**src/rtl/grn_attractor_ctrl.sv**
```systemverilog
// Floyd cycle-detection sequencer for a bank of two-state network nodes.
// Drives load/step strobes and reports meet point, attractor period and state.
module grn_attractor_ctrl #(
    parameter int N_NODES   = 4,
    parameter int CNT_W     = 16,
    parameter int MAX_STEPS = 65535
) (
    input  logic               clk,
    input  logic               rst,
    input  logic               start,
    input  logic [N_NODES-1:0] init_vector,
    input  logic [N_NODES-1:0] icos_s0,
    input  logic [N_NODES-1:0] icos_s1,
    output logic               reset_nos,
    output logic [N_NODES-1:0] init_state,
    output logic               start_s0,
    output logic               start_s1,
    output logic               busy,
    output logic               done,
    output logic               timeout,
    output logic [CNT_W-1:0]   meet_steps,
    output logic [CNT_W-1:0]   period,
    output logic [N_NODES-1:0] attractor
);

    localparam logic [CNT_W-1:0] MAX_C = CNT_W'(MAX_STEPS);

    typedef enum logic [2:0] {IDLE, LOAD, MEET, PERIOD, DONE} state_t;

    state_t           state, state_nxt;
    logic [CNT_W-1:0] hcnt, pcnt;
    logic             same, hit, phit, h_max, p_max;

    assign same  = (icos_s0 == icos_s1);
    // Tortoise lags by exactly half the hare count only after an even number of pulses.
    assign hit   = (hcnt != '0) && !hcnt[0] && same;
    assign phit  = (pcnt != '0) && same;
    assign h_max = (hcnt == MAX_C);
    assign p_max = (pcnt == MAX_C);

    always_comb begin
        state_nxt = state;
        reset_nos = 1'b0;
        start_s0  = 1'b0;
        start_s1  = 1'b0;
        busy      = (state != IDLE);
        done      = 1'b0;
        case (state)
            IDLE:   if (start) state_nxt = LOAD;
            LOAD: begin
                reset_nos = 1'b1;
                state_nxt = MEET;
            end
            MEET: begin
                start_s0 = !hit && !h_max;
                start_s1 = !hit && !h_max;
                if (hit)        state_nxt = PERIOD;
                else if (h_max) state_nxt = DONE;
            end
            PERIOD: begin
                start_s1 = !phit && !p_max;
                if (phit || p_max) state_nxt = DONE;
            end
            DONE: begin
                done      = 1'b1;
                state_nxt = IDLE;
            end
            default: state_nxt = IDLE;
        endcase
    end

    always_ff @(posedge clk) begin
        if (rst) begin
            state      <= IDLE;
            hcnt       <= '0;
            pcnt       <= '0;
            init_state <= '0;
            timeout    <= 1'b0;
            meet_steps <= '0;
            period     <= '0;
            attractor  <= '0;
        end else begin
            state <= state_nxt;
            if (state == IDLE && start) begin
                init_state <= init_vector;
                hcnt       <= '0;
                pcnt       <= '0;
                timeout    <= 1'b0;
                meet_steps <= '0;
                period     <= '0;
                attractor  <= '0;
            end
            if (state == MEET) begin
                if (start_s1) hcnt <= hcnt + 1'b1;
                if (hit) begin
                    meet_steps <= hcnt;
                    attractor  <= icos_s0;
                    pcnt       <= '0;
                end else if (h_max) begin
                    timeout <= 1'b1;
                    period  <= '0;
                end
            end
            if (state == PERIOD) begin
                if (start_s1) pcnt <= pcnt + 1'b1;
                if (phit) begin
                    period <= pcnt;
                end else if (p_max) begin
                    timeout <= 1'b1;
                    period  <= '0;
                end
            end
        end
    end

endmodule

```
**config.mk**
```make
export PLATFORM = ihp-sg13g2
export DESIGN_NAME = grn_attractor_ctrl
export DESIGN_NICKNAME = d
export VERILOG_FILES = /design/src/rtl/grn_attractor_ctrl.sv
export SDC_FILE = /design/constraint.sdc
export NUM_CORES = 1
export LEC_CHECK = 0
export BUFFER_PORTS_ARGS = -buffer_cell sg13g2_buf_2
export CAP_MARGIN = 15
export CORE_MARGIN = 24
export CORE_UTILIZATION = 41
export DETAILED_ROUTE_END_ITERATION = 16
export PLACE_DENSITY_LB_ADDON = 0.05
export SETUP_SLACK_MARGIN = 0.15
export SLEW_MARGIN = 0
export SYNTH_ARGS = -nofsm -noshare
export SYNTH_HDL_FRONTEND = slang
export SYNTH_SLANG_ARGS = --single-unit
```
**constraint.sdc**
```tcl
create_clock -name clk -period 2.32 [get_ports clk]
set_clock_uncertainty 0.05 [all_clocks]
set_input_delay 0.348 -clock clk [delete_from_list [all_inputs] [get_ports clk]]
set_output_delay 0.348 -clock clk [all_outputs]
set_load 0.03 [all_outputs]
```
## Word-level counts from Yosys, hierarchy flattened

Index checks and enable logic that the tools add are counted.

- Word-level logic and storage cells: 74
- Input port bits: 15
- Output and inout bits: 46
- Register bits: 76

- Equality and inequality tests: 10
- Add/subtract/negate cells: 2
- Muxes and demuxes: 37
- Reduce and logical (&&, ||, !) cells: 17

Operators with widths:

| operator | count |
|---|---|
| $mux 16 | 18 |
| $add 16x1->16 const B | 2 |
| $eq 16x16->1 const B | 2 |
| $reduce_bool 16->1 | 2 |
| $mux 3 | 4 |
| $mux 4 | 3 |
| $pmux 3 s4 | 1 |
| $mux 1 | 10 |
| $eq 3x2->1 const B | 2 |
| $logic_and 1x1->1 | 6 |
| $logic_not 1->1 | 5 |
| $eq 4x4->1 | 1 |
| $ne 2x2->1 const B | 2 |
| $eq 3x1->1 const B | 1 |
| $eq 3x3->1 const B | 1 |
| $logic_not 3->1 | 1 |
| $ne 3x3->1 const B | 1 |
| $reduce_and 3->1 | 1 |
| $reduce_bool 3->1 | 1 |
| $pmux 1 s2 | 1 |
| $logic_or 1x1->1 | 1 |

## Logic depth before layout (Yosys ltp)

Gate-level depths: netlist of run 1.

- Depth after elaboration: 9
- Gate-level depth with buffers: 9
- Depth with buffers taken out: 7

## Worst setup path before layout of run 1

OpenSTA, ideal clock, no wires.

- Path type: input port to output port
- Start point: in icos_s0[1]
- End point: out start_s1
- Stages on the path: 7
- Path buffers: 1
- Path slack: 651 ps
- Data arrival time: 1271 ps
- Data required time: 1922 ps
- Path through: xnor2_1 nand4_1 or3_1 buf_2 nand2_1 inv_2 or2_1

- Word-level cells in the longest chain between the ends: 5
- Elaborated cells on any way between the ends: 8
- Classes of those cells: eq/ne (1); mux (1); reduce/logical (6)

Ends and longest elaborated chain:

| item | line | RTL |
|---|---|---|
| start, declared | 12 | `input logic [N_NODES-1:0] icos_s0,` |
| $eq 4x4->1 (*) | 34 | `assign same = (icos_s0 == icos_s1);` |
| $logic_and 1x1->1 (on tied branches) | 37, 36 |  |
| $logic_not 1->1 (on tied branches) | 61, 56 |  |
| $logic_and 1x1->1 (on tied branches) | 61, 56 |  |
| $pmux 1 s2 (*) | 48 | `case (state)` |
| end, declared | 17 | `output logic start_s1,` |

Mark *: on every way between the ends. The rest lies on a longest branch, timed or not.

## Worst setup path in the final report of run 1

- Start point: reg hcnt[4]
- End point: out start_s1

- Word-level cells in the longest chain between the ends: 6
- Elaborated cells on any way between the ends: 8
- Classes of those cells: eq/ne (1); mux (1); reduce/logical (6)

Ends and longest elaborated chain:

| item | line | RTL |
|---|---|---|
| start, declared | 31 | `logic [CNT_W-1:0] hcnt, pcnt;` |
| start signal, assigned | 94 | `if (start_s1) hcnt <= hcnt + 1'b1;` |
| $reduce_bool 16->1 | 36 | `assign hit = (hcnt != '0) && !hcnt[0] && same;` |
| $logic_and 1x1->1 (2 in series) | 36 |  |
| $logic_not 1->1 | 56 | `start_s1 = !hit && !h_max;` |
| $logic_and 1x1->1 (*) | 56 |  |
| $pmux 1 s2 (*) | 48 |  |

Marks and branches as above.

==> results_dict.tcl, run 1 <==
set metrics [dict create \
    critPathKind "register to primary output" \
    max_freq_ghz 0.5003 \
    core_area_um2 15870 \
    drive_gt1_share_pct 16.73 \
    ff2ff_path_depth 8 \
    dieArea_um2 30780 \
    drv_slew 0 \
    dp_hpwl_um 10150 \
    reg2reg_slack_ns 0.53 \
    cp_slowest_cell "and4_2" \
    cts_buffers 17 \
    cts_tree "done" \
    grt_pass1_wl_um 20890 \
    leakagePower_nw 509.7 \
    avgViaCountPerCell 5.519 \
    first_iter_violations 119 \
    ant_nets 0 \
    ys.flop_type "dfrbpq_1" \
    status "complete, but fails checks" \
    hold_viol_final 0 \
    r2r_start "pcnt[3]$_SDFF_PP0_" \
    drtPass1Iterations 4 \
    max_slew.worst_pin.slew_ns 0.3094 \
    synth_largest_area_cell "dfrbpq_1" \
    synthCells 377 \
    layout_common_cells "76 x dfrbpq_1, 76 x tiehi, 62 x buf_2, 36 x and2_1, 31 x nand2_1" \
    pre_cts_slack_ns 0.4824 \
    drc 0 \
    num_rows 33 \
    ys_seq_area_share_pct 55.92 \
    relSlewSlack_pct 87.66 \
    synth_area_leaders "dfrbpq_1 56%, and2_1 4.9%, nand2_1 3.5%" \
    clockRootBuffer "buf_4" \
    areaGrowthSynthToFinish_pct 23.02 \
    ys_seq_elements 76 \
    hold_class "primary input to register" \
    grt_antenna_before_repair 0 \
    grt_use_total_pct 5.994 \
    h-tree-depth 4 \
    design_area_um2 8192 \
    clock_latency_ns 0.33 \
    powerDensity_nw_per_um2 339.1 \
    maxCapViolCount 0 \
    wl_per_cell_um 24.18 \
    portBuffers 60 \
    max_stage_delay_ns 0.25 \
    via_count 2969 \
    nNetsFinal 551 \
    arrival_ns 1.60 \
    critical_path_required_ns 1.92 \
    synth.top_cell.area_share_pct 55.92 \
    synth_area_um2 6659 \
    crit_chain "nor4_1, and4_2, or3_1, nand2_2, inv_2, or2_1, buf_2" \
    num_tap_cells 0 \
    synth.distinct_cells 34 \
    cts_hold_buf 0 \
    reg2reg_to "pcnt[7]$_SDFF_PP0_" \
    cp-end-kind "primary output" \
    postCtsSetupBuffers 0 \
    gp_congestion 0.5165 \
    worstSetupStartpointType "register" \
    period_needed_ns 1.999 \
    hold_depth 3 \
    grt_overflow 0 \
    fin_ws_ns 0.3213 \
    wirelength_um 13010 \
    setup_viol 0 \
    yosys_warnings 1 \
    grt_setup_unrepaired "no" \
    clockBufferDepth 2 \
    grt_start_max_net_pins 17 \
    tns_ns 0 \
    violations "max-fanout violations" \
    die_w_um 175.4 \
    crit_buf_inv 2 \
    holdPathEnd "init_state[2]$_SDFFE_PP0P_" \
    die_h_um 175.4 \
    dpl-instance-area_um2 7766 \
    cts_resized 0 \
    num_antenna_cells 0 \
    syn-mean-instance-area_um2 17.66 \
    io_pins 61 \
    start_util_pct 41.97 \
    drv_fanout 1 \
    hold_path.startpoint "init_vector[2]" \
    cp_top_family "simple AND/OR/NAND/NOR gates" \
    grt_pass1_vias 3215 \
    crit_fanout 5 \
    fillCellCount 943 \
    clk_pin_slew_ns 0.03 \
    clock-sinks 76 \
    ir_drop_v 0.005024 \
    fin_crit_sh_pct 86.15 \
]
==> cells by family (layout without fill, tap and decap cells) <==
| group | count (synthesis) | count (layout) | synth area share, % |
|---|---|---|---|
| AO/OA/AOI/OAI | 65 | 65 | 10.40 |
| XOR/XNOR | 18 | 18 | 3.924 |
| buffers and inverters | 39 | 125 | 3.979 |
| flip-flops | 76 | 76 | 55.92 |
| multiplexers | 4 | 4 | 1.090 |
| other | 1 | 76 | 0.1090 |
| AND/OR/NAND/NOR | 174 | 174 | 24.58 |
==> cell type report <==
type                    instances  area [um2]  area share, %
flip-flops and latches         76        3723          45.45
clock inverters                 4       21.77         0.2658
clock buffers                  17       391.9          4.784
tie cells                      76       551.6          6.733
multi-input cells             261        2676          32.67
inverters                      23       127.0          1.550
repair buffers                 81       700.4          8.549
==> sequential cells by signal, indices dropped and copies added (netlist names) <==
signal,cells
state,3
pcnt,16
period,16
meet_steps,16
timeout,1
attractor,4
init_state,4
hcnt,16
==> worst min-delay path, stage by stage <==
cell and delay, ns:
buf_2 0.06, nand2_1 0.03, a21oi_1 0.05
==> through the flow <==
stage	power (mW)	hold slack [ns]	instances	utilization, %
finish	2.778	0.1355	538	51.63
global route	2.882	0.09143	538	51.63
CTS	2.800	0.1275	538	51.55
detailed placement	1.927	0.2186	517	48.94
global placement	1.926	0.2156	517	48.94
floorplan	1.883	0.2313	452	-
==> metal layers <==
| layer | share of wire [%] | wire length [um] | vias up | GRT usage [%] |
|---|---|---|---|---|
| Metal5 | 0 | 0 | - | 0 |
| Metal4 | 0.55 | 71 | 0 | 0.02920 |
| Metal3 | 47 | 6056 | 22 | 10.09 |
| Metal2 | 53 | 6878 | 1333 | 14.29 |
| Metal1 | - | - | 1614 | - |
==> worst max-delay path by stage <==
stage	start	endpoint	slack (ns)	cells after the start
4_1_cts	hcnt[1]$_SDFF_PP0_	start_s1	0.19	7
6_report	hcnt[4]$_SDFF_PP0_	start_s1	0.32	7
2_1_floorplan	icos_s0[1]	start_s1	0.65	7
3_3_place_gp	icos_s0[1]	start_s1	0.47	8
5_1_grt	hcnt[4]$_SDFF_PP0_	start_s1	0.17	7
3_5_place_dp	icos_s0[1]	start_s1	0.48	8
==> synth_stat cells, drive strengths merged, types with 4 or more instances <==
library cell	number
dfrbpq	76
and2	36
nand2	32
nor2	26
inv	23
a21oi	19
nand3	19
a21o	18
buf	16
a22oi	15
nand4	12
nor3	12
xnor2	12
o21ai	11
nor4	9
and4	8
and3	7
xor2	6
mux2	4
nor2b	4
==> report_power, final <==
part / internal [mW] / switching [mW] / total, mW
logic: 0.0335 / 0.0883 / 0.122
clock network: 0.524 / 0.344 / 0.868
registers: 1.78 / 0.00432 / 1.79
total: 2.34 / 0.436 / 2.78
Power figures use the tool's default switching activity.
==> run 2, diff against run 1 <==
REMOVE_ABC_BUFFERS = 1   (was default)
==> run 2 against run 1 <==
The run still ends with max-fanout violations unresolved. Design area shrank 0.24%. Combinational power shrank 3%. Sequential share of layout area up 0.11 points. Utilization shrank 0.13 points. Via count down 0.84%. Register-to-register slack got worse by 0.05 ns. Sequential power about the same. Setup slack got worse by 0.015 ns. Total power about the same. Maximum frequency fell by 0.73%. Largest cell class unchanged. Largest power group unchanged.
==> results_dict.tcl, run 2 (same netlist as run 1, synthesis figures left out) <==
set metrics [dict create \
    clock-sinks 76 \
    max_stage_delay_ns 0.27 \
    relSlewSlack_pct 86.12 \
    die_w_um 175.4 \
    pre_cts_slack_ns 0.2976 \
    gp_congestion 0.5522 \
    crit_fanout 8 \
    max_slew.worst_pin.slew_ns 0.3480 \
    avgViaCountPerCell 5.493 \
    critPathLaunch "hcnt[0]$_SDFF_PP0_" \
    grt_overflow 0 \
    clockRootBuffer "buf_4" \
    cp_top_family "simple AND/OR/NAND/NOR gates" \
    drv_fanout 1 \
    ff2ff_path_depth 8 \
    cts_tree "done" \
    drtPass1Iterations 4 \
    period_needed_ns 2.013 \
    ant_nets 0 \
    wirelength_um 12690 \
    clock_latency_ns 0.33 \
    cp-end-kind "primary output" \
    arrival_ns 1.62 \
    tns_ns 0 \
    reg2reg_slack_ns 0.48 \
    drive_gt1_share_pct 16.42 \
    cts_buffers 17 \
    powerDensity_nw_per_um2 339.8 \
    grt_setup_unrepaired "no" \
    nNetsFinal 549 \
    drv_slew 0 \
    maxCapViolCount 0 \
    hold_path.startpoint "init_vector[3]" \
    clk_pin_slew_ns 0.03 \
    areaGrowthSynthToFinish_pct 22.72 \
    r2r_start "pcnt[4]$_SDFF_PP0_" \
    holdPathEnd "init_state[3]$_SDFFE_PP0P_" \
    num_rows 33 \
    cts_hold_buf 0 \
    layout_common_cells "76 x dfrbpq_1, 76 x tiehi, 62 x buf_2, 36 x and2_1, 32 x nand2_1" \
    cp_slowest_cell "dfrbpq_1" \
    holdWs_ns 0.1301 \
    hold_viol_final 0 \
    portBuffers 60 \
    io_pins 61 \
    start_util_pct 41.97 \
    leakagePower_nw 512.6 \
    core_area_um2 15870 \
    via_count 2944 \
    grt_pass1_vias 3123 \
    crit_chain "and3_1, and4_2, a21oi_2, nand2_1, inv_2, or2_1, buf_2" \
    grt_start_max_net_pins 17 \
    fillCellCount 932 \
    hold_depth 3 \
    power_mw 2.777 \
    dieArea_um2 30780 \
    num_antenna_cells 0 \
    critical_path_required_ns 1.92 \
    drc 0 \
    num_tap_cells 0 \
    dp_hpwl_um 10030 \
    critPathKind "register to primary output" \
    worstSetupStartpointType "register" \
    max_freq_ghz 0.4967 \
    hold_class "primary input to register" \
    first_iter_violations 137 \
    fin_ws_ns 0.3066 \
    die_h_um 175.4 \
    reg2reg_to "pcnt[1]$_SDFF_PP0_" \
    grt_pass1_wl_um 20180 \
    grt_use_total_pct 5.831 \
    fin_crit_sh_pct 86.79 \
    violations "max-fanout violations" \
    ir_drop_v 0.01231 \
    wl_per_cell_um 23.67 \
    grt_antenna_before_repair 0 \
    clockBufferDepth 2 \
    crit_buf_inv 2 \
    status "complete, but fails checks" \
    h-tree-depth 4 \
    setup_viol 0 \
]
==> run 2: cell types whose count changed in the layout (fill, tap and decap cells not counted) <==
cell     change
and4_1       +1
nand2_1      +1
and4_2       -1
nand2_2      -1
buf_1        -2
==> run 2: timing repair <==
action	4_1_cts	5_1_grt
endpoints found under the setup margin	0	1
setup buffers	0	0
gates resized for setup	0	2
==> run 2: worst reg2reg max path: cells and delay by family (launching register included) <==
kind	cells	stage delay [ns]
AOI/OAI and AO/OA	3	0.51
DFF	1	0.21
and+or+nand+nor	3	0.56
buffers and inverters	2	0.37
==> run 2: per-stage QoR <==
| step | util, % | instances | cell area [um2] |
|---|---|---|---|
| floorplan | - | 436 | 7065 |
| CTS | 51.46 | 536 | 8165 |
| global placement | 48.85 | 515 | 7751 |
| finish | 51.50 | 536 | 8172 |
| detailed placement | 48.85 | 515 | 7751 |
| global route | 51.50 | 536 | 8172 |
==> run 2: cell type report <==
cell class                      count  area, um2  area share (%)
Timing Repair Buffer               79      685.8           8.393
Tie cell                           76      551.6           6.750
Clock buffer                       17      391.9           4.796
Inverter                           23      127.0           1.554
Multi-Input combinational cell    261       2671           32.68
Sequential cell                    76       3723           45.56
Clock inverter                      4      21.77          0.2664
==> run 2: how the worst max path moves through the flow <==
stage                                to  slack (ns)  cells after the start
2_1_floorplan                  start_s1        0.57                      4
3_3_place_gp   meet_steps[3]$_SDFF_PP0_        0.33                      9
3_5_place_dp   meet_steps[3]$_SDFF_PP0_        0.30                      9
4_1_cts                        start_s1        0.19                      7
5_1_grt                        start_s1        0.17                      7
6_report                       start_s1        0.31                      7
==> run 2: routing by layer <==
layer / up-vias / GRT usage (%) / routed length [um]
Metal5: - / 0 / 0
Metal4: 0 / 0 / 131
Metal3: 21 / 10.29 / 6425
Metal2: 1313 / 13.33 / 6129
Metal1: 1610 / - / -
==> run 2: where the power goes <==
group / total (mW) / switching, mW / internal [mW]
Combinational: 0.118 / 0.0849 / 0.0327
Clock: 0.871 / 0.346 / 0.524
Sequential: 1.79 / 0.00520 / 1.78
==> run 3, diff against run 2 <==
ABC_AREA = 1   (was default)
==> run 3 against run 2 <==
Sequential power hardly changed. Flip-flop and latch count is the same. Synthesized cell count is 14% higher. Wire length rose by 3.7%. Sequential share of layout area decreased by 0.50 points. The run still ends with max-fanout violations unresolved. Total power grew 2.4%. Critical endpoint unchanged. First-iteration DRC count is 17% lower.
==> results_dict.tcl, run 3 <==
set metrics [dict create \
    nNetsFinal 609 \
    cp.depth 9 \
    critPathLaunch "pcnt[0]$_SDFF_PP0_" \
    hold_viol_final 0 \
    crit_chain "nand2_2, nor2b_2, nand3_1, inv_1, nand4_1, nor2b_2, nor2_2, inv_1, buf_2" \
    cp_top_family "simple AND/OR/NAND/NOR gates" \
    crit_buf_inv 3 \
    wirelength_um 13160 \
    grt_overflow 0 \
    clock-sinks 76 \
    areaGrowthSynthToFinish_pct 23.31 \
    grt_pass1_vias 3313 \
    first_iter_violations 114 \
    status "complete, but fails checks" \
    arrival_ns 1.58 \
    portBuffers 60 \
    grt_start_max_net_pins 17 \
    start_util_pct 42.07 \
    critPathKind "register to primary output" \
    max_stage_delay_ns 0.24 \
    avgViaCountPerCell 5.285 \
    num_rows 33 \
    clock_latency_ns 0.33 \
    num_tap_cells 0 \
    via_count 3150 \
    die_h_um 175.8 \
    leakagePower_nw 500.4 \
    synth.distinct_cells 27 \
    synthCells 431 \
    cts_hold_buf 0 \
    synth_area_leaders "dfrbpq_1 56%, nor2_1 8.2%, a21oi_1 5.3%" \
    ys_seq_elements 76 \
    layout_common_cells "76 x dfrbpq_1, 76 x tiehi, 75 x nor2_1, 61 x buf_2, 59 x inv_1" \
    grt_pass1_wl_um 21210 \
    synth_area_um2 6701 \
    cp-endpoint "start_s1" \
    drtPass1Iterations 4 \
    cp_slowest_cell "dfrbpq_1" \
    hold_class "primary input to register" \
    dp.cells 572 \
    synth.top_cell.area_share_pct 55.57 \
    syn-mean-instance-area_um2 15.55 \
    clockBufferDepth 2 \
    ys.flop_type "dfrbpq_1" \
    worstSetupStartpointType "register" \
    reg2reg_slack_ns 0.73 \
    r2r_start "pcnt[0]$_SDFF_PP0_" \
    h-tree-depth 4 \
    grt_setup_unrepaired "no" \
    crit_fanout 6 \
    grt_antenna_before_repair 0 \
    ant_nets 0 \
    core_area_um2 15930 \
    wl_per_cell_um 22.08 \
    violations "max-fanout violations" \
    cts_buffers 17 \
    dieArea_um2 30920 \
    drv_fanout 1 \
    synth_common_cells "76 x dfrbpq_1, 76 x nor2_1, 55 x inv_1, 39 x a21oi_1, 35 x nor3_1" \
    critical_path_required_ns 1.92 \
    clockRootBuffer "buf_4" \
    drv_slew 0 \
    ys_seq_area_share_pct 55.57 \
    tns_ns 0 \
    ff2ff_path_depth 13 \
    drive_gt1_share_pct 17.79 \
    fin_crit_sh_pct 85.33 \
    num_antenna_cells 0 \
    period_needed_ns 1.980 \
    cp-end-kind "primary output" \
    die_w_um 175.8 \
    fin_util_pct 51.88 \
    yosys_warnings 1 \
    max_slew.worst_pin.slew_ns 0.3903 \
    powerDensity_nw_per_um2 344.0 \
    maxCapViolCount 0 \
    hold_path.startpoint "init_vector[1]" \
    max_freq_ghz 0.5052 \
    cts_tree "done" \
    io_pins 61 \
    dp_hpwl_um 10410 \
    hold_depth 3 \
    grt_use_total_pct 6.056 \
    relSlewSlack_pct 84.43 \
    ir_drop_v 0.005964 \
    clk_pin_slew_ns 0.03 \
    reg2reg_to "pcnt[14]$_SDFF_PP0_" \
    setup_viol 0 \
    layoutNonFillerInstCount 596 \
    drc 0 \
    synth_largest_area_cell "dfrbpq_1" \
    gp_congestion 0.5258 \
]
==> run 3: changes by cell type after synthesis, sizes merged, moves of 18 or more <==
cell / delta
and2: -33
a21oi: +20
nor2: +64
nor3: +27
inv: +33
a21o: -18
==> run 3: per-stage QoR <==
step	instance area [um2]	total power [mW]	hold WS, ns	setup slack, ns
after floorplan	7107	1.916	0.2367	0.3448
after global placement	7820	1.991	0.2218	0.4722
after detailed placement	7820	1.993	0.2164	0.3769
after CTS	8234	2.866	0.1198	0.2072
after global routing	8263	2.945	0.1080	0.1853
final	8263	2.842	0.1347	0.3404
==> run 3: cells by family (layout without fill, tap and decap cells) <==
group                     count (synthesis)  count (layout)  synth area share [%]
xor gates and xnor gates                  4               4                0.8666
buffers and inverters                    72             162                 6.689
other                                     1              76                0.1083
and+or+nand+nor                         204             204                 26.13
AOI/OAI and AO/OA                        74              74                 10.63
DFF                                      76              76                 55.57
==> run 3: worst min path at each step <==
stage                                             to
after floorplan                  hcnt[12]$_SDFF_PP0_
after global placement      meet_steps[0]$_SDFF_PP0_
after detailed placement    meet_steps[0]$_SDFF_PP0_
after CTS                 init_state[1]$_SDFFE_PP0P_
after global routing      init_state[1]$_SDFFE_PP0P_
final                     init_state[1]$_SDFFE_PP0P_
==> run 3: metal layers <==
metal | up-vias | global-route usage, % | wire (um)
Metal5 | - | 0 | 0
Metal4 | 0 | 0 | 104
Metal3 | 26 | 10.91 | 6638
Metal2 | 1390 | 13.55 | 6418
Metal1 | 1734 | - | -
==> run 3: cell type report <==
cell class,count,area (um2)
fill,976,7664
sequential,76,3723
multi-input combinational,282,2529
timing repair buffer,85,734.8
tie,76,551.6
clock buffer,17,391.9
inverter,56,310.3
clock inverter,4,21.77
==> run 3: power breakdown <==
group / switching, mW / total, mW / internal [mW]
Combinational: 0.127 / 0.174 / 0.0474
Sequential: 0.00818 / 1.80 / 1.79
Clock: 0.342 / 0.867 / 0.524
Total: 0.477 / 2.84 / 2.37
==> run 3: what timing repair did <==
| item | 4_1_cts | 5_1_grt |
|---|---|---|
| resized for setup | 0 | 2 |
| setup buffers | 0 | 3 |
| setup endpoints to repair | 0 | 1 |
==> run 3: worst reg2reg max path: stages, from the launching register on <==
cell and delay (ns):
dfrbpq_1 0.24, nand2_2 0.08, nor2b_2 0.08, nand3_1 0.18, buf_1 0.12, nor3_2 0.11
nand3_1 0.14, nor2b_2 0.07, nand2_2 0.07, nor2_2 0.10, nand2_2 0.07, inv_1 0.05
nor2_1 0.04, nor3_2 0.07
